Note: the PDK is modified. The flow below ran on ASAP7 with modified .lib files, in which the cells' delays, pin capacitances and power were randomly rescaled. The results are therefore not those of the original ASAP7. The other PDK files (.lef, .gds, wire RC) are unchanged.

==> src/rtl/learn_cycle_sequencer.sv <==
// Steps one decision cycle through stages 0..N_STAGES-1 (en, start, wait for done); 2 cycles + stage run time per stage, plus 1 FIN cycle.
// Holds in WAIT until the current stage reports done; the shared write port follows the current stage. `LCS_WATCHDOG_EN adds a per-stage timeout abort.
module learn_cycle_sequencer #(
  parameter  int N_STAGES = 4,
  parameter  int ADDR_W   = 11,
  parameter  int DATA_W   = 16,
  parameter  int TIMEOUT  = 255,
  localparam int CUR_W    = (N_STAGES > 1) ? $clog2(N_STAGES) : 1
) (
  input  logic                       clock,
  input  logic                       nrst,
  input  logic                       go_i,
  input  logic [N_STAGES-1:0]        stg_done_i,
  input  logic [N_STAGES-1:0]        stg_wr_en_i,
  input  logic [N_STAGES*ADDR_W-1:0] stg_addr_i,
  input  logic [N_STAGES*DATA_W-1:0] stg_data_i,
  output logic [N_STAGES-1:0]        stg_en_o,
  output logic [N_STAGES-1:0]        stg_start_o,
  output logic                       mem_wr_en_o,
  output logic [ADDR_W-1:0]          mem_addr_o,
  output logic [DATA_W-1:0]          mem_data_o,
  output logic                       busy_o,
  output logic                       cycle_done_o,
  output logic                       timeout_err_o,
  output logic [CUR_W-1:0]           err_stage_o
);

  localparam logic [2:0] S_IDLE = 3'd0;
  localparam logic [2:0] S_ARM  = 3'd1;
  localparam logic [2:0] S_KICK = 3'd2;
  localparam logic [2:0] S_WAIT = 3'd3;
  localparam logic [2:0] S_FIN  = 3'd4;

  localparam logic [CUR_W-1:0] LAST_STG = CUR_W'(N_STAGES - 1);

  if (TIMEOUT < 1) begin : g_bad_timeout
    $error("learn_cycle_sequencer: TIMEOUT must be at least 1");
  end

  logic [2:0]          state_q, state_d;
  logic [CUR_W-1:0]    cur_q, cur_d;
  logic [N_STAGES-1:0] stg_en_q, stg_en_d;
  logic [N_STAGES-1:0] stg_start_q, stg_start_d;
  logic                cycle_done_q, cycle_done_d;
  logic                cur_done;
  logic                cur_last;

`ifdef LCS_WATCHDOG_EN
  localparam int WDOG_W = ($clog2(TIMEOUT + 1) > 8) ? $clog2(TIMEOUT + 1) : 8;
  localparam logic [WDOG_W-1:0] WDOG_LIMIT = WDOG_W'(TIMEOUT);

  logic [WDOG_W-1:0] wdog_q, wdog_d;
  logic              terr_q, terr_d;
  logic [CUR_W-1:0]  estage_q, estage_d;
`endif

  function automatic logic [N_STAGES-1:0] onehot(input logic [CUR_W-1:0] idx);
    onehot      = '0;
    onehot[idx] = 1'b1;
  endfunction

  assign cur_done = stg_done_i[cur_q];
  assign cur_last = (cur_q == LAST_STG);

  always_comb begin
    state_d      = state_q;
    cur_d        = cur_q;
    stg_en_d     = '0;
    stg_start_d  = '0;
    cycle_done_d = 1'b0;
`ifdef LCS_WATCHDOG_EN
    wdog_d       = wdog_q;
    terr_d       = terr_q;
    estage_d     = estage_q;
`endif
    case (state_q)
      S_IDLE: begin
        if (go_i) begin
          state_d  = S_ARM;
          cur_d    = '0;
          stg_en_d = onehot('0);
`ifdef LCS_WATCHDOG_EN
          terr_d   = 1'b0;
          estage_d = '0;
`endif
        end
      end
      S_ARM: begin
        state_d     = S_KICK;
        stg_start_d = onehot(cur_q);
      end
      S_KICK: begin
        state_d = S_WAIT;
`ifdef LCS_WATCHDOG_EN
        wdog_d  = '0;
`endif
      end
      S_WAIT: begin
        // done is only trusted here: a stage's done from its previous run is dropped by its en
        if (cur_done) begin
          if (cur_last) begin
            state_d      = S_FIN;
            cycle_done_d = 1'b1;
          end else begin
            state_d  = S_ARM;
            cur_d    = cur_q + CUR_W'(1);
            stg_en_d = onehot(cur_q + CUR_W'(1));
          end
        end
`ifdef LCS_WATCHDOG_EN
        else if (wdog_q == WDOG_LIMIT) begin
          state_d      = S_FIN;
          cycle_done_d = 1'b1;
          terr_d       = 1'b1;
          estage_d     = cur_q;
        end else begin
          wdog_d = wdog_q + WDOG_W'(1);
        end
`endif
      end
      S_FIN: begin
        state_d = S_IDLE;
        cur_d   = '0;
      end
      default: begin
        state_d = S_IDLE;
        cur_d   = '0;
      end
    endcase
  end

  always_ff @(posedge clock) begin
    if (nrst) begin
      state_q      <= S_IDLE;
      cur_q        <= '0;
      stg_en_q     <= '0;
      stg_start_q  <= '0;
      cycle_done_q <= 1'b0;
    end else begin
      state_q      <= state_d;
      cur_q        <= cur_d;
      stg_en_q     <= stg_en_d;
      stg_start_q  <= stg_start_d;
      cycle_done_q <= cycle_done_d;
    end
  end

`ifdef LCS_WATCHDOG_EN
  always_ff @(posedge clock) begin
    if (nrst) begin
      wdog_q   <= '0;
      terr_q   <= 1'b0;
      estage_q <= '0;
    end else begin
      wdog_q   <= wdog_d;
      terr_q   <= terr_d;
      estage_q <= estage_d;
    end
  end

  assign timeout_err_o = terr_q;
  assign err_stage_o   = estage_q;
`else
  assign timeout_err_o = 1'b0;
  assign err_stage_o   = '0;
`endif

  // Writes from any stage other than cur are dropped, never buffered.
  always_comb begin
    mem_wr_en_o = 1'b0;
    mem_addr_o  = '0;
    mem_data_o  = '0;
    if (state_q == S_KICK || state_q == S_WAIT) begin
      mem_wr_en_o = stg_wr_en_i[cur_q];
      mem_addr_o  = stg_addr_i[cur_q*ADDR_W +: ADDR_W];
      mem_data_o  = stg_data_i[cur_q*DATA_W +: DATA_W];
    end
  end

  assign stg_en_o     = stg_en_q;
  assign stg_start_o  = stg_start_q;
  assign cycle_done_o = cycle_done_q;
  assign busy_o       = (state_q != S_IDLE);

  a_en_start_excl: assert property (@(posedge clock) disable iff (nrst)
    !((|stg_en_q) && (|stg_start_q)));
  a_pulse_onehot: assert property (@(posedge clock) disable iff (nrst)
    $onehot0(stg_en_q) && $onehot0(stg_start_q));

endmodule

==> config.mk <==
export PLATFORM = asap7
export DESIGN_NAME = learn_cycle_sequencer
export DESIGN_NICKNAME = d
export VERILOG_FILES = /design/src/rtl/learn_cycle_sequencer.sv
export SDC_FILE = /design/constraint.sdc
export NUM_CORES = 1
export LEC_CHECK = 0
export BUFFER_PORTS_ARGS = -buffer_cell BUFx3_ASAP7_75t_R
export CAP_MARGIN = 10
export CELL_PAD_IN_SITES_DETAIL_PLACEMENT = 0
export CELL_PAD_IN_SITES_GLOBAL_PLACEMENT = 2
export CORE_ASPECT_RATIO = 1.4
export CORE_MARGIN = 1
export CORE_UTILIZATION = 19
export CORNER = TC
export DETAILED_ROUTE_END_ITERATION = 7
export PLACE_DENSITY = 0.84
export SLEW_MARGIN = 20
export SYNTH_ARGS = -nofsm -noshare
export SYNTH_HDL_FRONTEND = slang
export SYNTH_SLANG_ARGS = --single-unit
export TC_NLDM_LIB_FILES = /design/modified/asap7sc7p5t_AO_RVT_TT_nldm_211120.lib /design/modified/asap7sc7p5t_INVBUF_RVT_TT_nldm_220122.lib /design/modified/asap7sc7p5t_OA_RVT_TT_nldm_211120.lib /design/modified/asap7sc7p5t_SIMPLE_RVT_TT_nldm_211120.lib /design/modified/asap7sc7p5t_SEQ_RVT_TT_nldm_220123.lib
==> constraint.sdc <==
# times in ps, capacitances in fF
create_clock -name clock -period 170 [get_ports clock]
set_input_delay 17 -clock clock [delete_from_list [all_inputs] [get_ports clock]]
set_output_delay 17 -clock clock [all_outputs]
set_load 2 [all_outputs]
==> asap7_excerpts/config.mk <==
# Some lines of asap7/config.mk
# The design's config.mk overrides what is set with ?=.
export DONT_USE_CELLS          = *x1p*_ASAP7* *xp*_ASAP7*
export DONT_USE_CELLS          += SDF* ICG*
export PLACE_DENSITY ?= 0.60
export MIN_ROUTING_LAYER       ?= M2
export MIN_CLK_ROUTING_LAYER   ?= M4
export MAX_ROUTING_LAYER       ?= M7
==> asap7_excerpts/tech.lef <==
# Some lines of asap7/lef/asap7_tech_1x_201209.lef
LAYER M2
  TYPE ROUTING ;
  DIRECTION HORIZONTAL ;
  WIDTH 0.018 ;
  PITCH 0.045 0.036 ;
END M2
LAYER M3
  TYPE ROUTING ;
  DIRECTION VERTICAL ;
  PITCH 0.036 ;
  WIDTH 0.018 ;
END M3
LAYER M4
  TYPE ROUTING ;
  DIRECTION HORIZONTAL ;
  PITCH 0.048 ;
  WIDTH 0.024 ;
END M4
LAYER M5
  TYPE ROUTING ;
  DIRECTION VERTICAL ;
  PITCH 0.048 ;
  WIDTH 0.024 ;
END M5
LAYER M6
  TYPE ROUTING ;
  DIRECTION HORIZONTAL ;
  PITCH 0.064 ;
  WIDTH 0.032 ;
END M6
LAYER M7
  TYPE ROUTING ;
  DIRECTION VERTICAL ;
  PITCH 0.064 ;
  WIDTH 0.032 ;
  TYPE ROUTING ;
  DIRECTION VERTICAL ;
END M7
# Some lines of asap7/lef/asap7sc7p5t_28_R_1x_220121a.lef
SITE asap7sc7p5t
  CLASS CORE ;
  SIZE 0.054 BY 0.270 ;
END asap7sc7p5t
==> asap7_excerpts/setRC.tcl <==
# Some lines of asap7/setRC.tcl
# Resistance in kohm and capacitance in fF, per um of wire. Final timing uses extracted values instead.
set_layer_rc -layer M2 -resistance 4.62311E-02 -capacitance 1.84542E-01
set_layer_rc -layer M3 -resistance 3.63251E-02 -capacitance 1.53955E-01
set_layer_rc -layer M4 -resistance 2.03083E-02 -capacitance 1.89434E-01
set_layer_rc -layer M5 -resistance 1.93005E-02 -capacitance 1.71593E-01
set_layer_rc -layer M6 -resistance 1.18619E-02 -capacitance 1.76146E-01
set_layer_rc -layer M7 -resistance 1.25311E-02 -capacitance 1.47030E-01
set_wire_rc -signal -resistance 3.23151E-02 -capacitance 1.73323E-01
set_wire_rc -clock -resistance 5.13971E-02 -capacitance 1.44549E-01
==> asap7_excerpts/modified/cells.lib <==
/* modified .lib: these are not the original PDK's values */
/* An excerpt, not the whole library; the values are the modified ones that the flow read. It holds,
   for a selection of cell families, the type with the most total area after synthesis (run 1). It
   also covers part of the worst setup path after layout (run 1). Some of that path's arcs have
   their delay table, with only the index points near the path's slews and loads. Of an arc's
   conditions, only those that set its delay on the path are kept. Further tables are examples, with
   their first few index points only. Units and nominal conditions, the same in each file, are given
   once. Other cells, attributes and tables are omitted. */
/* /design/modified/asap7sc7p5t_AO_RVT_TT_nldm_211120.lib (modified) */
library (asap7sc7p5t_AO_RVT_TT_nldm_211120) {
  delay_model : table_lookup;
  capacitive_load_unit (1,ff);
  leakage_power_unit : "1pW";
  time_unit : "1ps";
  voltage_unit : "1V";
  nom_voltage : 0.7;
  lu_table_template (delay_template_7x7_x1) {
    variable_1 : input_net_transition;
    variable_2 : total_output_net_capacitance;
  }
  power_lut_template (power_template_7x7_x1) {
    variable_1 : input_transition_time;
    variable_2 : total_output_net_capacitance;
  }
  cell (AO21x1_ASAP7_75t_R) {
    area : 0.08748;
    leakage_power () {
      value : 209.906;
    }
    pin (Y) {
      direction : output;
      function : "(A1 * A2) + (B)";
      max_capacitance : 46.08;
      timing () {
        related_pin : "B";
        timing_sense : positive_unate;
        timing_type : combinational;
        when : "(!A1 * A2)";
        cell_fall (delay_template_7x7_x1) {
          index_1 ("5, 10");
          index_2 ("0.72, 1.44");
          values ( \
            "13.9427, 15.987", \
            "14.7791, 16.8236" \
          );
        }
      }
      internal_power () {
        related_pin : "B";
        when : "(!A1 * !A2)";
        rise_power (power_template_7x7_x1) {
          index_1 ("5, 10, 20");
          index_2 ("0.72, 1.44");
          values ( \
            "0.143522, 0.149279", \
            "0.137615, 0.143047", \
            "0.131827, 0.136405" \
          );
        }
      }
    }
    pin (A1) {
      direction : input;
      capacitance : 0.550465;
    }
    pin (A2) {
      direction : input;
      capacitance : 0.56432;
    }
    pin (B) {
      direction : input;
      capacitance : 0.56503;
    }
  }
}
/* /design/modified/asap7sc7p5t_INVBUF_RVT_TT_nldm_220122.lib (modified) */
library (asap7sc7p5t_INVBUF_RVT_TT_nldm_211120) {
  lu_table_template (delay_template_7x7_x1) {
    variable_1 : input_net_transition;
    variable_2 : total_output_net_capacitance;
  }
  cell (BUFx2_ASAP7_75t_R) {
    area : 0.0729;
    leakage_power () {
      value : 244.203;
    }
    pin (Y) {
      direction : output;
      function : "A";
      max_capacitance : 92.16;
    }
    pin (A) {
      direction : input;
      capacitance : 0.715934;
    }
  }
  cell (BUFx3_ASAP7_75t_R) {
    area : 0.08748;
    pin (Y) {
      direction : output;
      function : "A";
      max_capacitance : 92.16;
      timing () {
        related_pin : "A";
        timing_sense : positive_unate;
        timing_type : combinational;
        cell_fall (delay_template_7x7_x1) {
          index_1 ("10, 20");
          index_2 ("1.44, 2.88, 5.76");
          values ( \
            "14.483, 16.2475, 19.2156", \
            "17.3978, 19.1468, 22.0985" \
          );
        }
      }
    }
    pin (A) {
      direction : input;
      capacitance : 0.843651;
    }
  }
  cell (BUFx6f_ASAP7_75t_R) {
    area : 0.1458;
    pin (Y) {
      direction : output;
      function : "A";
      max_capacitance : 184.32;
      timing () {
        related_pin : "A";
        timing_sense : positive_unate;
        timing_type : combinational;
        cell_fall (delay_template_7x7_x1) {
          index_1 ("10, 20, 40, 80");
          index_2 ("5.76, 11.52, 23.04, 46.08");
          values ( \
            "15.7496, 18.7258, 24.0358, 34.1671", \
            "18.5483, 21.5249, 26.8222, 36.9387", \
            "23.3858, 26.4658, 31.8066, 41.9097", \
            "30.1095, 33.318, 38.7971, 48.9673" \
          );
        }
      }
    }
    pin (A) {
      direction : input;
      capacitance : 1.61185;
    }
  }
  cell (INVx1_ASAP7_75t_R) {
    area : 0.04374;
    leakage_power () {
      value : 43.485;
    }
    pin (Y) {
      direction : output;
      function : "!A";
      max_capacitance : 46.08;
      timing () {
        related_pin : "A";
        timing_sense : negative_unate;
        timing_type : combinational;
        cell_rise (delay_template_7x7_x1) {
          index_1 ("5, 10, 20");
          index_2 ("0.72, 1.44, 2.88");
          values ( \
            "4.62779, 6.59364, 10.4356", \
            "5.82857, 7.78265, 11.5996", \
            "7.76744, 10.23, 14.1803" \
          );
        }
      }
    }
    pin (A) {
      direction : input;
      capacitance : 0.650924;
    }
  }
}
/* /design/modified/asap7sc7p5t_OA_RVT_TT_nldm_211120.lib (modified) */
library (asap7sc7p5t_OA_RVT_TT_nldm_211120) {
  lu_table_template (delay_template_7x7_x1) {
    variable_1 : input_net_transition;
    variable_2 : total_output_net_capacitance;
  }
  cell (OA211x2_ASAP7_75t_R) {
    area : 0.11664;
    leakage_power () {
      value : 224.993;
    }
    pin (Y) {
      direction : output;
      function : "(A1 * B * C) + (A2 * B * C)";
      max_capacitance : 92.16;
      timing () {
        related_pin : "B";
        timing_sense : positive_unate;
        timing_type : combinational;
        when : "(A1 * A2 * C)";
        cell_fall (delay_template_7x7_x1) {
          index_1 ("5, 10");
          index_2 ("1.44, 2.88, 5.76");
          values ( \
            "27.7211, 30.8883, 35.9665", \
            "29.1, 32.2937, 37.342" \
          );
        }
      }
    }
    pin (A1) {
      direction : input;
      capacitance : 0.53202;
    }
    pin (A2) {
      direction : input;
      capacitance : 0.56343;
    }
    pin (B) {
      direction : input;
      capacitance : 0.429255;
    }
    pin (C) {
      direction : input;
      capacitance : 0.440855;
    }
  }
}
/* /design/modified/asap7sc7p5t_SIMPLE_RVT_TT_nldm_211120.lib (modified) */
library (asap7sc7p5t_SIMPLE_RVT_TT_nldm_211120) {
  lu_table_template (delay_template_7x7_x1) {
    variable_1 : input_net_transition;
    variable_2 : total_output_net_capacitance;
  }
  power_lut_template (power_template_7x7_x1) {
    variable_1 : input_transition_time;
    variable_2 : total_output_net_capacitance;
  }
  cell (AND2x2_ASAP7_75t_R) {
    area : 0.08748;
    leakage_power () {
      value : 149.786;
    }
    pin (Y) {
      direction : output;
      function : "(A * B)";
      max_capacitance : 92.16;
      internal_power () {
        related_pin : "B";
        rise_power (power_template_7x7_x1) {
          index_1 ("5, 10");
          index_2 ("1.44, 2.88");
          values ( \
            "0.267898, 0.280027", \
            "0.262724, 0.274719" \
          );
        }
      }
    }
    pin (A) {
      direction : input;
      capacitance : 0.497826;
    }
    pin (B) {
      direction : input;
      capacitance : 0.542112;
    }
  }
  cell (AND2x4_ASAP7_75t_R) {
    area : 0.1458;
    pin (Y) {
      direction : output;
      function : "(A * B)";
      max_capacitance : 184.32;
      timing () {
        related_pin : "B";
        timing_sense : positive_unate;
        timing_type : combinational;
        cell_fall (delay_template_7x7_x1) {
          index_1 ("10, 20, 40");
          index_2 ("2.88, 5.76");
          values ( \
            "17.5587, 20.2563", \
            "20.7551, 23.4468", \
            "26.3214, 29.069" \
          );
        }
      }
    }
    pin (A) {
      direction : input;
      capacitance : 1.0535;
    }
    pin (B) {
      direction : input;
      capacitance : 1.01601;
    }
  }
  cell (NAND2x1_ASAP7_75t_R) {
    area : 0.08748;
    leakage_power () {
      value : 108.57;
    }
    pin (Y) {
      direction : output;
      function : "(!A) + (!B)";
      max_capacitance : 46.08;
      timing () {
        related_pin : "A";
        timing_sense : negative_unate;
        timing_type : combinational;
        cell_rise (delay_template_7x7_x1) {
          index_1 ("5, 10, 20");
          index_2 ("0.72, 1.44");
          values ( \
            "9.96202, 12.8076", \
            "11.6088, 14.5478", \
            "15.1207, 18.0043" \
          );
        }
      }
    }
    pin (A) {
      direction : input;
      capacitance : 1.00999;
    }
    pin (B) {
      direction : input;
      capacitance : 1.01014;
    }
  }
  cell (NOR2x1_ASAP7_75t_R) {
    area : 0.08748;
    leakage_power () {
      value : 78.7803;
    }
    pin (Y) {
      direction : output;
      function : "(!A * !B)";
      max_capacitance : 46.08;
      timing () {
        related_pin : "A";
        timing_sense : negative_unate;
        timing_type : combinational;
        cell_rise (delay_template_7x7_x1) {
          index_1 ("5, 10, 20");
          index_2 ("0.72, 1.44");
          values ( \
            "11.6802, 15.211", \
            "13.5724, 17.1312", \
            "16.5768, 20.5368" \
          );
        }
      }
    }
    pin (A) {
      direction : input;
      capacitance : 1.3218;
    }
    pin (B) {
      direction : input;
      capacitance : 1.34268;
    }
  }
  cell (OR2x2_ASAP7_75t_R) {
    area : 0.08748;
    leakage_power () {
      value : 241.799;
    }
    pin (Y) {
      direction : output;
      function : "(A) + (B)";
      max_capacitance : 92.16;
      timing () {
        related_pin : "B";
        timing_sense : positive_unate;
        timing_type : combinational;
        cell_fall (delay_template_7x7_x1) {
          index_1 ("5, 10");
          index_2 ("1.44, 2.88");
          values ( \
            "15.9181, 18.3261", \
            "16.8691, 19.2658" \
          );
        }
      }
    }
    pin (A) {
      direction : input;
      capacitance : 0.679001;
    }
    pin (B) {
      direction : input;
      capacitance : 0.697824;
    }
  }
  cell (TIELOx1_ASAP7_75t_R) {
    area : 0.04374;
    leakage_power () {
      value : 1.45692;
    }
    pin (L) {
      direction : output;
      function : "0";
    }
  }
}
/* /design/modified/asap7sc7p5t_SEQ_RVT_TT_nldm_220123.lib (modified) */
library (asap7sc7p5t_SEQ_RVT_TT_nldm_220123) {
  lu_table_template (delay_template_7x7) {
    variable_1 : input_net_transition;
    variable_2 : total_output_net_capacitance;
  }
  power_lut_template (passive_power_template_7x1) {
    variable_1 : input_transition_time;
  }
  cell (DFFHQNx1_ASAP7_75t_R) {
    area : 0.2916;
    leakage_power () {
      value : 294.063;
    }
    pin (QN) {
      direction : output;
      function : "IQN";
      max_capacitance : 46.08;
    }
    pin (CLK) {
      direction : input;
      capacitance : 0.484231;
      internal_power () {
        when : "(!D * !QN)";
        fall_power (passive_power_template_7x1) {
          index_1 ("5, 10, 20");
          values ( \
            "0.694343, 0.69019, 0.683052" \
          );
        }
      }
    }
    pin (D) {
      direction : input;
      capacitance : 0.569998;
    }
    ff (IQN,IQNN) {
      clocked_on : "CLK";
      next_state : "!D";
    }
  }
  cell (DFFHQNx2_ASAP7_75t_R) {
    area : 0.30618;
    pin (QN) {
      direction : output;
      function : "IQN";
      max_capacitance : 92.16;
      timing () {
        related_pin : "CLK";
        timing_sense : non_unate;
        timing_type : rising_edge;
        cell_fall (delay_template_7x7) {
          index_1 ("5, 10, 20, 40");
          index_2 ("1.44, 2.88");
          values ( \
            "66.0687, 73.0683", \
            "68.1043, 75.0994", \
            "71.9434, 78.9401", \
            "78.5154, 85.5043" \
          );
        }
      }
    }
    pin (CLK) {
      direction : input;
      capacitance : 0.484356;
    }
    pin (D) {
      direction : input;
      capacitance : 0.57021;
    }
    ff (IQN,IQNN) {
      clocked_on : "CLK";
      next_state : "!D";
    }
  }
}
The following results are with the modified .lib, not the original.
=== Word-level counts from Yosys, hierarchy flattened ===
Cells that the tools add are included.

* Register bits: 14
* Bits of input ports: 119
* Output and inout bits: 41
* Logic and storage cells: 58

* Add/subtract/negate cells: 1
* Multipliers: 1
* Magnitude comparators: 4
* Equality and inequality tests: 7
* Shifts and indexed selects: 2
* Multiplexer cells: 24
* Bitwise logic cells: 4
* Reductions and logical operators: 10

{| class="wikitable"
|+ Operators by type and width
! kind !! number
|-
| $shiftx 64x7->16 || 1
|-
| $shiftx 44x7->11 || 1
|-
| $mux 16 || 1
|-
| $pmux 3 s4 || 1
|-
| $mux 11 || 1
|-
| $mux 3 || 3
|-
| $mux 4 || 2
|-
| $pmux 4 s2 || 1
|-
| $mux 1 || 7
|-
| $eq 3x2->1 const B || 2
|-
| $lt 2x3->1 const B || 2
|-
| $mul 2x4->6 const B || 1
|-
| $mux 2 || 3
|-
| $ne 2x2->1 const B || 3
|-
| $pmux 2 s3 || 1
|-
| $bmux 1 s2 || 2
|-
| $demux 1 s2 || 2
|-
| $ge 2x1->1 const B || 2
|-
| $not 1->1 || 4
|-
| $reduce_and 4->1 || 1
|-
| $reduce_or 2->1 || 2
|-
| $eq 3x1->1 const B || 1
|-
| $logic_not 3->1 || 1
|-
| $reduce_bool 3->1 || 1
|-
| other kinds (6) || 7
|}

=== Depth between registers and ports, before layout ===
Gate-level depths: netlist (run 1).

* Depth in word-level cells: 8
* Mapped depth: 6
* Depth with buffers taken out: 4

=== Worst setup path before layout (run 1) ===
No wires, ideal clock.

* Path type: reg2out
* Start point: register cur_q[1]
* End point: output mem_addr_o[0]
* Arrival: 183.6 ps
* Required time: 153.0 ps
* Path slack: -30.6 ps
* Stages on the path, launching flop included: 7
* Buffers on the path: 2
* Cells stage by stage: DFFHQNx1 -> BUFx6f -> BUFx12f -> AND2x4 -> AO21x1 -> OR2x2 -> OA211x2

* Cells in the longest elaborated chain, start to end: 3

{| class="wikitable"
|+ Ends and longest elaborated chain
! item !! line !! text
|-
| start, declared || 41 || <nowiki>logic [CUR_W-1:0] cur_q, cur_d;</nowiki>
|-
| start signal, assigned || 141 || <nowiki>cur_q <= cur_d;</nowiki>
|-
| $mul 2x4->6 || 175 || <nowiki>mem_addr_o = stg_addr_i[cur_q*ADDR_W +: ADDR_W];</nowiki>
|-
| $shiftx 44x7->11 || 175 ||
|-
| $mux 11 || 173 || <nowiki>if (state_q == S_KICK || state_q == S_WAIT) begin</nowiki>
|-
| end, declared || 20 || <nowiki>output logic [ADDR_W-1:0] mem_addr_o,</nowiki>
|}

No other way between the ends.

=== Worst setup path in the final report (run 1) ===
* Start point: register cur_q[1]
* End point: output mem_addr_o[9]

Same word-level chain as after synthesis.

=== Use of the excerpt's cells after synthesis (run 1) ===
{| class="wikitable"
|+ Instances and area
! cell !! number !! area (um2)
|-
| AO21x1 || 59 || 5.161
|-
| AND2x2 || 51 || 4.461
|-
| DFFHQNx1 || 14 || 4.082
|-
| OA211x2 || 32 || 3.732
|-
| OR2x2 || 30 || 2.624
|-
| AND2x4 || 10 || 1.458
|-
| BUFx2 || 20 || 1.458
|-
| INVx1 || 15 || 0.656
|-
| BUFx3 || 3 || 0.262
|-
| NAND2x1 || 3 || 0.262
|-
| BUFx6f || 1 || 0.146
|-
| NOR2x1 || 1 || 0.087
|-
| TIELOx1 || 1 || 0.044
|-
| other types (9) || 20 || 2.070
|-
| total || 260 || 26.506
|}

=== Slew, load and delay along the final worst setup path (run 1) ===
With extracted wires. A load is pins plus wire; the timer also models wire resistance, so a delay can differ from the table's value at that load.

* Path type: reg2out
* Launch clock arrival: 40.0 ps

{| class="wikitable"
|+ Arcs
! cell !! pins !! edges !! wire delay to the input (ps) !! input slew (ps) !! output load (fF) !! cell delay (ps)
|-
| DFFHQNx2 || CLK -> QN || rise -> fall || 0.0 || 15.8 || 2.54 || 75.6
|-
| BUFx6f || A -> Y || fall -> fall || 0.2 || 33.2 || 12.54 || 24.5
|-
| BUFx6f || A -> Y || fall -> fall || 1.3 || 17.0 || 7.21 || 17.9
|-
| AND2x4 || B -> Y || fall -> fall || 1.5 || 11.9 || 0.61 || 16.0
|-
| AO21x1 || B -> Y || fall -> fall || 0.0 || 5.3 || 0.81 || 14.2
|-
| OR2x2 || B -> Y || fall -> fall || 0.1 || 7.5 || 0.54 || 14.9
|-
| OA211x2 || B -> Y || fall -> fall || 0.0 || 5.7 || 0.87 || 26.6
|-
| BUFx3 || A -> Y || fall -> fall || 0.1 || 10.6 || 2.26 || 15.5
|}

* Arrival: 248.9 ps
* Required time: 153.0 ps
* Path slack: -95.9 ps

The following results are with the modified .lib, not the original.
==> results of run 1 <==
-- cell usage after synthesis --
master     n
AO32x1     1
BUFx12f    1
BUFx2     20
BUFx3      3
AND2x2    51
INVx2      1
AND2x4    10
AND4x1     5
OAI21x1    1
OR4x1      1
AND3x1     8
DFFHQNx1  14
BUFx6f     1
NOR2x1     1
INVx4      1
NAND2x1    3
AO21x1    59
TIELOx1    1
AOI21x1    1
OR2x2     30
OA211x2   32
INVx1     15
-- registers in the layout, indices dropped and copies added (netlist names) --
register / count
cur_q: 2
stg_en_o: 4
cycle_done_o: 1
state_q: 3
stg_start_o: 4
-- cells in the final DEF, fill, tap and decap left out, drive strengths merged --
cell type | synthesis | layout
DFFHQN | 14 | 14
INV | 17 | 17
AOI21 | 1 | 1
NAND2 | 3 | 3
BUF | 25 | 195
AND4 | 5 | 5
AND3 | 8 | 8
OR4 | 1 | 1
AND2 | 61 | 61
OAI21 | 1 | 1
AO32 | 1 | 1
OR2 | 30 | 30
NOR2 | 1 | 1
AO21 | 59 | 59
OA211 | 32 | 32
TIELO | 1 | 3
-- per-layer routing --
layer	vias up	global-route usage (%)
M2	1412	12.02
M7	-	0
M5	2	5.149
M3	207	10.74
M1	1225	-
M6	2	0
M4	98	2.694
-- worst min-delay path by stage --
stage,startpoint,endpoint,slack [ps],depth (start not counted)
floorplan,stg_done_i[3],cycle_done_o,17,1
global placement,stg_done_i[3],cycle_done_o,32,2
detailed placement,stg_done_i[3],cycle_done_o,32,2
CTS,stg_done_i[3],cycle_done_o,1,3
global route,stg_done_i[3],state_q[2],2,3
finish,stg_done_i[3],cycle_done_o,2,3
-- cells by family (layout without fill, tap and decap cells) --
| logic type | count (synthesis) | in the layout | synth area share, % |
|---|---|---|---|
| simple gates | 109 | 109 | 38.50 |
| flops | 14 | 14 | 15.40 |
| other cells | 1 | 3 | 0.1650 |
| compound gates | 94 | 94 | 34.87 |
| buf+inv | 42 | 212 | 11.06 |
-- per-stage QoR --
stage	instance area [um^2]	hold WS, ps
global placement	43.74	32.24
detailed placement	43.74	32.47
floorplan	26.73	17.43
CTS	45.90	1.473
global route	46.12	1.630
finish	46.12	1.611
-- area by class of cell --
cell class,count,area (um^2)
well taps,102,2.974
fillers,717,90.70
clock buffers,4,0.4228
flip-flops and latches,14,4.112
repair buffers,191,17.61
tie cells,3,0.1312
multi-input cells,203,20.03
inverters,17,0.8311
-- repair_timing --
action                     in CTS  in global routing
pin swaps                      12                  6
hold endpoints to repair        5                  0
setup buffers                   5                  0
hold buffers                    3                  0
resized for setup              23                  3
setup endpoints to repair      42                 42
cloned                          3                  0
-- power groups by stage --
stage | logic, mW | registers [mW] | clock network (mW)
after floorplan | 0.121 | 0.129 | 0
after global placement | 0.282 | 0.128 | 0
after detailed placement | 0.283 | 0.128 | 0
after CTS | 0.292 | 0.124 | 0.121
after global routing | 0.300 | 0.124 | 0.126
final | 0.292 | 0.124 | 0.121
-- worst reg2reg max path, stage by stage (launching register included) --
cell      delay, ps
DFFHQNx2         72
BUFx3            22
BUFx3            26
BUFx6f           21
AND2x2           20
AO21x1           11
AND3x1           27
AND2x2           20
==> results.ini, run 1 <==
[run_status]
status=finished, violations left
violations=setup timing

[final_layout]
syn2layout_area_growth_pct=73.99
post-route-util_pct=33.71
fin_cells=534
antenna_cells=0
drive_above_1_share_pct=75.00
nNetsFinal=552

[setup_path]
ff2ff_path_depth=7
crit_arrival_ps=249
crit_fanout=8
crit_top_cell=BUFx6f
endpoint_kind=primary output
endpoint=mem_addr_o[9]
start_kind=flip-flop
crit_family=flip-flops
worstReg2RegEnd=stg_en_o[3]
worstPathCellList=BUFx6f > BUFx6f > AND2x4 > AO21x1 > OR2x2 > OA211x2 > BUFx3
path_depth=7
critical_path.max_stage_delay_ps=76
path_buf_inv=3
worstPathRequired_ps=153
worstSetupPathType=reg -> out
crit_slowest_cell=DFFHQNx2
rr_startpoint=cur_q[1]
r2r_slack_ps=-60
crit_path_start=cur_q[1]

[power_and_ir_drop]
power_uw=536.2
swShare_pct=19.08
power_density_nw_per_um2=11630
p_leak_nw=83.26
p_clk_share_pct=22.5
p_switching_uw=102.3
p_int_uw=433.8
p_seq_share_pct=23.1
combPwrFrac_pct=54.4
irDropWorstVdd_v=0.004745

[route]
dr_wl_m3_um=399
ant_nets=0
dr.pass1.iters=2
drc=0
drt_iter0_drc=59
routedWlPerCell_um=1.845
wl_m4_um=99
totalWireLength_um=985
vias=2946
drt-m2-wl_um=345
avgViaCountPerCell=5.517

[sta]
maxClockFrequency_mhz=3761
rsz0062_at_grt=true
slew_headroom_pct=79.78
maxSlewViolCount=0
worst_pin_slew_ps=64.71
tns_ps=-3004
hold_violations=0
post-route-period-util_pct=156.4
clock_skew_ps=1.733
setup_viol=40
period_needed_ps=265.9
timing.final.ws_setup_ps=-95.87

[hold_path]
min_path_type=in -> reg

[clock_tree]
clk_pin_slew_ps=16
cts_root_buf=BUFx4
cts_buffer_depth=2
numClockSinks=14
clk_latency_ps=40
cts-htree-levels=1
cts_tree=done
numCtsBuffers=3

[die]
row_count=51
die_x_um=11.98
die_h_um=15.98
io_pins=160
start_util_pct=19.37
coreArea_um2=136.8
die_area_um2=191.4

[synth]
synth_cell_type_count=22
netlist_area_um2=26.51
ys_seq_area_share_pct=15.40
synth_warnings=1
avgSynthCellArea_um2=0.1019
synth.top_cell.area_share_pct=19.47
synth-seq-cells=14
synthCells=260
synth_top_cell_by_area=AO21x1
synth_area_leaders=AO21x1 (19%), AND2x2 (17%), DFFHQNx1 (15%), OA211x2 (14%), OR2x2 (9.9%)

[placed_design]
portBuffers=156
gp_routability_congestion=0.5369
dp_hpwl_um=805.6
dp_slack_ps=-55.00
place_inst=519

[global_route]
track_usage_pct=6.156
grt_pass1_wl_um=1517
grt_max_degree=58
first_global_vias=3124
grt_remaining_overflow=0

[job]
maxCapViolations=0

No activity file was read; power rests on OpenSTA's default activity.
==> inputs of run 2 (changes only) <==
Settings changed: CORE_UTILIZATION 19 to 22, GPL_TIMING_DRIVEN set to 0, PLACE_DENSITY 0.84 to 0.9.
Clock period 170 ps to 270 ps, I/O delays scaled along.
The following results are with the modified .lib, not the original.
==> results.ini, run 2 (same netlist as run 1, synthesis figures left out) <==
[final_layout]
mostFrequentLayoutCell=BUFx3
fin_cells=525
antenna_cells=0
drive_above_1_share_pct=74.01
multi_input_area_um2=19.45
ff_latch_area_um2=4.082
syn2layout_area_growth_pct=67.49
fillers=648
final_area_um2=44.40
final_cell_mix=BUFx3 (161), AO21x1 (59), AND2x2 (51)
nNetsFinal=551
post-route-util_pct=37.89

[run_status]
violations=setup timing
status=finished, violations left

[setup_path]
crit_fanout=6
crit_slowest_cell=DFFHQNx1
worstReg2RegEnd=stg_en_o[1]
worstSetupPathType=reg -> out
endpoint_kind=primary output
crit_arrival_ps=245
ff2ff_path_depth=4
worstPathCellList=BUFx3 > BUFx6f > BUFx6f > AND2x4 > AO21x1 > OR2x2 > OA211x2 > BUFx3
r2r_slack_ps=64
worstPathRequired_ps=243
start_kind=flip-flop
endpoint=mem_data_o[9]
crit_path_start=cur_q[1]
rr_startpoint=state_q[0]
critical_path.max_stage_delay_ps=57

[sta]
tns_ps=-6.756
maxSlewViolCount=0
setup_viol=8
period_needed_ps=271.7
slew_headroom_pct=77.92
clock_skew_ps=1.572
hold_violations=0
post-route-period-util_pct=100.6
rsz0062_at_grt=true
maxClockFrequency_mhz=3680
worst_pin_slew_ps=70.65
timing.final.ws_setup_ps=-1.713

[placed_design]
dpl_cell_area_um2=42.98
place_inst=512
dp_hpwl_um=821.5
portBuffers=156
gp_routability_congestion=0.5447

[route]
wl_m4_um=108
avgViaCountPerCell=5.514
routedWlPerCell_um=1.829
dr_wl_m3_um=423
dr.pass1.iters=3
drc=0
drt-m2-wl_um=339
drt_iter0_drc=74
vias=2895
totalWireLength_um=960
ant_nets=0

[global_route]
grt_pass1_wl_um=1446
grt_max_degree=11
track_usage_pct=6.641
first_global_vias=2914
grt_remaining_overflow=0

[power_and_ir_drop]
power_uw=326.7
power_density_nw_per_um2=7358
p_leak_nw=77.11
irDropWorstVdd_v=0.002177

[clock_tree]
clk_latency_ps=38
cts_root_buf=BUFx4
clk_pin_slew_ps=14
cts-htree-levels=1
cts_buffer_depth=2
cts_tree=done
numClockSinks=14
numCtsBuffers=3

[die]
die_x_um=11.28
io_pins=160
die_area_um2=169.0
coreArea_um2=117.2
start_util_pct=22.62
die_h_um=14.99
row_count=47

[job]
maxCapViolations=0

[hold_path]
min_path_type=in -> reg

-- run 2: changes by cell type in the layout (fill, tap and decap cells not counted), sizes merged --
cell and delta:
BUF -1
-- run 2: per-stage QoR --
stage	hold slack [ps]	setup WS (ps)
after global routing	11.64	-9.350
after global placement	41.88	34.33
final	12.43	-1.713
after detailed placement	42.23	34.37
after CTS	12.32	-9.757
after floorplan	27.43	59.44
-- run 2: layer usage --
metal / up-vias / part of all wire (%) / track usage (%)
M6: 0 / 0 / 0
M1: 1223 / - / -
M7: - / 0 / 0
M2: 1400 / 35 / 13.26
M5: 0 / 9.2 / 3.669
M3: 201 / 44 / 12.83
M4: 71 / 11 / 2.743
-- run 2: what timing repair did --
action / 4_1_cts / 5_1_grt
setup buffers: 0 / 4
resized for setup: 0 / 10
pin swaps: 0 / 7
setup endpoints to repair: 25 / 25
cloned: 0 / 2
hold endpoints to repair: 4 / 0
hold buffers: 3 / 0
-- run 2: critical path, delay by kind of cell, from the launching register on --
| family | cells | cell delay [ps] |
|---|---|---|
| AND/OR/NAND/NOR | 2 | 31 |
| flip-flops | 1 | 57 |
| buffers and inverters | 4 | 72 |
| AO/OA/AOI/OAI | 2 | 41 |
-- run 2: layout make-up --
type / count / share of cell area, %
Multi-Input combinational cell: 203 / 43.81
Timing Repair Buffer: 165 / 32.51
Sequential cell: 14 / 9.195
Tap cell: 94 / 6.174
Buffer: 25 / 5.222
Inverter: 17 / 1.839
Clock buffer: 4 / 0.9524
Tie cell: 3 / 0.2956
-- run 2: how the worst min path moves through the flow --
stage                        startpoint            to  slack, ps  depth (start not counted)
after floorplan           stg_done_i[3]  cycle_done_o         27                          1
after global placement    stg_done_i[3]    state_q[2]         42                          2
after detailed placement  stg_done_i[3]  cycle_done_o         42                          2
after CTS                 stg_done_i[3]  cycle_done_o         12                          3
after global routing      stg_done_i[3]  cycle_done_o         12                          3
final                              go_i   stg_en_o[0]         12                          3
-- run 2: where the power goes --
group | total (mW) | leakage [nW] | switching, mW | internal [mW]
Sequential | 0.0787 | 3.95 | 0.00147 | 0.0772
Clock | 0.0723 | 0.916 | 0.0197 | 0.0526
Combinational | 0.176 | 72.2 | 0.0386 | 0.137
Total | 0.327 | 77.1 | 0.0598 | 0.267
==> inputs of run 3 (changes only) <==
Settings changed: CTS_BUF_LIST set to BUFx16f_ASAP7_75t_R.
Clock period 270 ps to 290 ps, I/O delays scaled along.
The following results are with the modified .lib, not the original.
==> results.ini, run 3 (same netlist as run 1, synthesis figures left out) <==
[clock_tree]
clk_pin_slew_ps=7
cts_root_buf=BUFx16f
postCtsHoldBufs=0
clk_latency_ps=28
cts_tree=done
post-cts-setup-buffers=0
numClockSinks=14
cts-htree-levels=1
cts_repair_resize_count=0
numCtsBuffers=3
cts_buffer_depth=2

[placed_design]
dp_slack_ps=52.37
dp_hpwl_um=821.5
portBuffers=156
gp_routability_congestion=0.5447

[die]
coreArea_um2=117.2
die_x_um=11.28
io_pins=160
die_h_um=14.99
start_util_pct=22.62
die_area_um2=169.0
row_count=47

[global_route]
grt_max_degree=11
first_global_vias=2900
track_usage_pct=6.628
grt_remaining_overflow=0
grt_pass1_wl_um=1441

[final_layout]
antenna_cells=0
nNetsFinal=542
final_cell_mix=BUFx3 (159), AO21x1 (59), AND2x2 (51)
drive_above_1_share_pct=73.46
syn2layout_area_growth_pct=66.01
fillers=646
mostFrequentLayoutCell=BUFx3

[route]
ant_nets=0
drt_iter0_drc=45
totalWireLength_um=948
dr.pass1.iters=3
avgViaCountPerCell=5.554
routedWlPerCell_um=1.837
drc=0
vias=2866

[sta]
tns_ps=0
hold_violations=0
maxClockFrequency_mhz=3735
timing.final.ws_setup_ps=22.28
worst_pin_slew_ps=70.58
post-route-period-util_pct=92.32
maxSlewViolCount=0
rsz0062_at_grt=false
slew_headroom_pct=77.94
clock_skew_ps=1.042
setup_viol=0
period_needed_ps=267.7

[setup_path]
crit_slowest_cell=DFFHQNx1
rr_startpoint=cur_q[1]
r2r_slack_ps=79
ff2ff_path_depth=6
worstReg2RegEnd=stg_en_o[1]
endpoint_kind=primary output
crit_fanout=10
crit_family=flip-flops
crit_arrival_ps=239
path_buf_inv=3
worstPathRequired_ps=261
worstPathCellList=INVx1 > AND2x2 > BUFx2 > OA211x2 > BUFx3
critical_path.max_stage_delay_ps=81
worstSetupPathType=reg -> out
start_kind=flip-flop

[hold_path]
hold_start=go_i
hold_path_end=stg_en_o[0]
min_path_type=in -> reg
hold_path_depth=2

[run_status]
status=finished clean

[job]
maxCapViolations=0

[power_and_ir_drop]
power_density_nw_per_um2=8978
irDropWorstVdd_v=0.004417
p_leak_nw=75.24

-- run 3: changes by cell type in the layout (fill, tap and decap cells not counted), sizes merged --
cell,before,now
BUF,194,184
INV,17,18
-- run 3: stage by stage --
step / util [%] / power, mW / hold WS, ps / std cells / cell area [um^2]
2_1_floorplan: - / 0.1464 / 29.43 / 262 / 26.59
3_3_place_gp: 36.68 / 0.2346 / 43.88 / 512 / 42.98
3_5_place_dp: 36.68 / 0.2350 / 44.23 / 512 / 42.98
4_1_cts: 37.55 / 0.3966 / 13.31 / 516 / 44.00
5_1_grt: 37.55 / 0.4032 / 13.92 / 516 / 44.00
6_report: 37.55 / 0.3950 / 13.68 / 516 / 44.00
-- run 3: worst max path at each step --
stage / start / endpoint / cells after the start
after floorplan: cur_q[1] / mem_addr_o[0] / 6
after global placement: cur_q[1] / mem_addr_o[8] / 7
after detailed placement: cur_q[1] / mem_data_o[11] / 7
after CTS: cur_q[1] / mem_addr_o[7] / 7
after global routing: cur_q[1] / mem_addr_o[8] / 7
final: state_q[1] / mem_addr_o[7] / 5
-- run 3: worst reg2reg max path, stage delays in order (launching register included) --
cell and delay [ps]:
DFFHQNx1 71, BUFx6f 27, INVx4 14, BUFx3 22
AO21x1 15, AND3x1 27, AND2x2 20
-- run 3: routing by layer --
metal | up-vias | wire length, um | GRT usage (%)
M1 | 1205 | - | -
M2 | 1391 | 328 | 12.97
M3 | 197 | 421 | 12.90
M4 | 73 | 109 | 2.791
M5 | 0 | 88 | 3.765
M6 | 0 | 0 | 0
M7 | - | 0 | 0
-- run 3: final cells by class --
class,instances,area [um^2],share of cell area [%]
multi-input cells,203,19.45,44.20
repair buffers,156,13.65,31.01
clock buffers,3,0.9623,2.187
well taps,94,2.741,6.229
clock inverters,1,0.05832,0.1325
inverters,17,0.8019,1.822
tie cells,3,0.1312,0.2982
plain buffers,25,2.129,4.838
flip-flops and latches,14,4.082,9.278
-- run 3: power by group --
part | internal, mW | switching [mW] | total, mW
combinational | 0.124 | 0.0349 | 0.159
sequential | 0.0729 | 0.00172 | 0.0746
clock | 0.135 | 0.0270 | 0.162
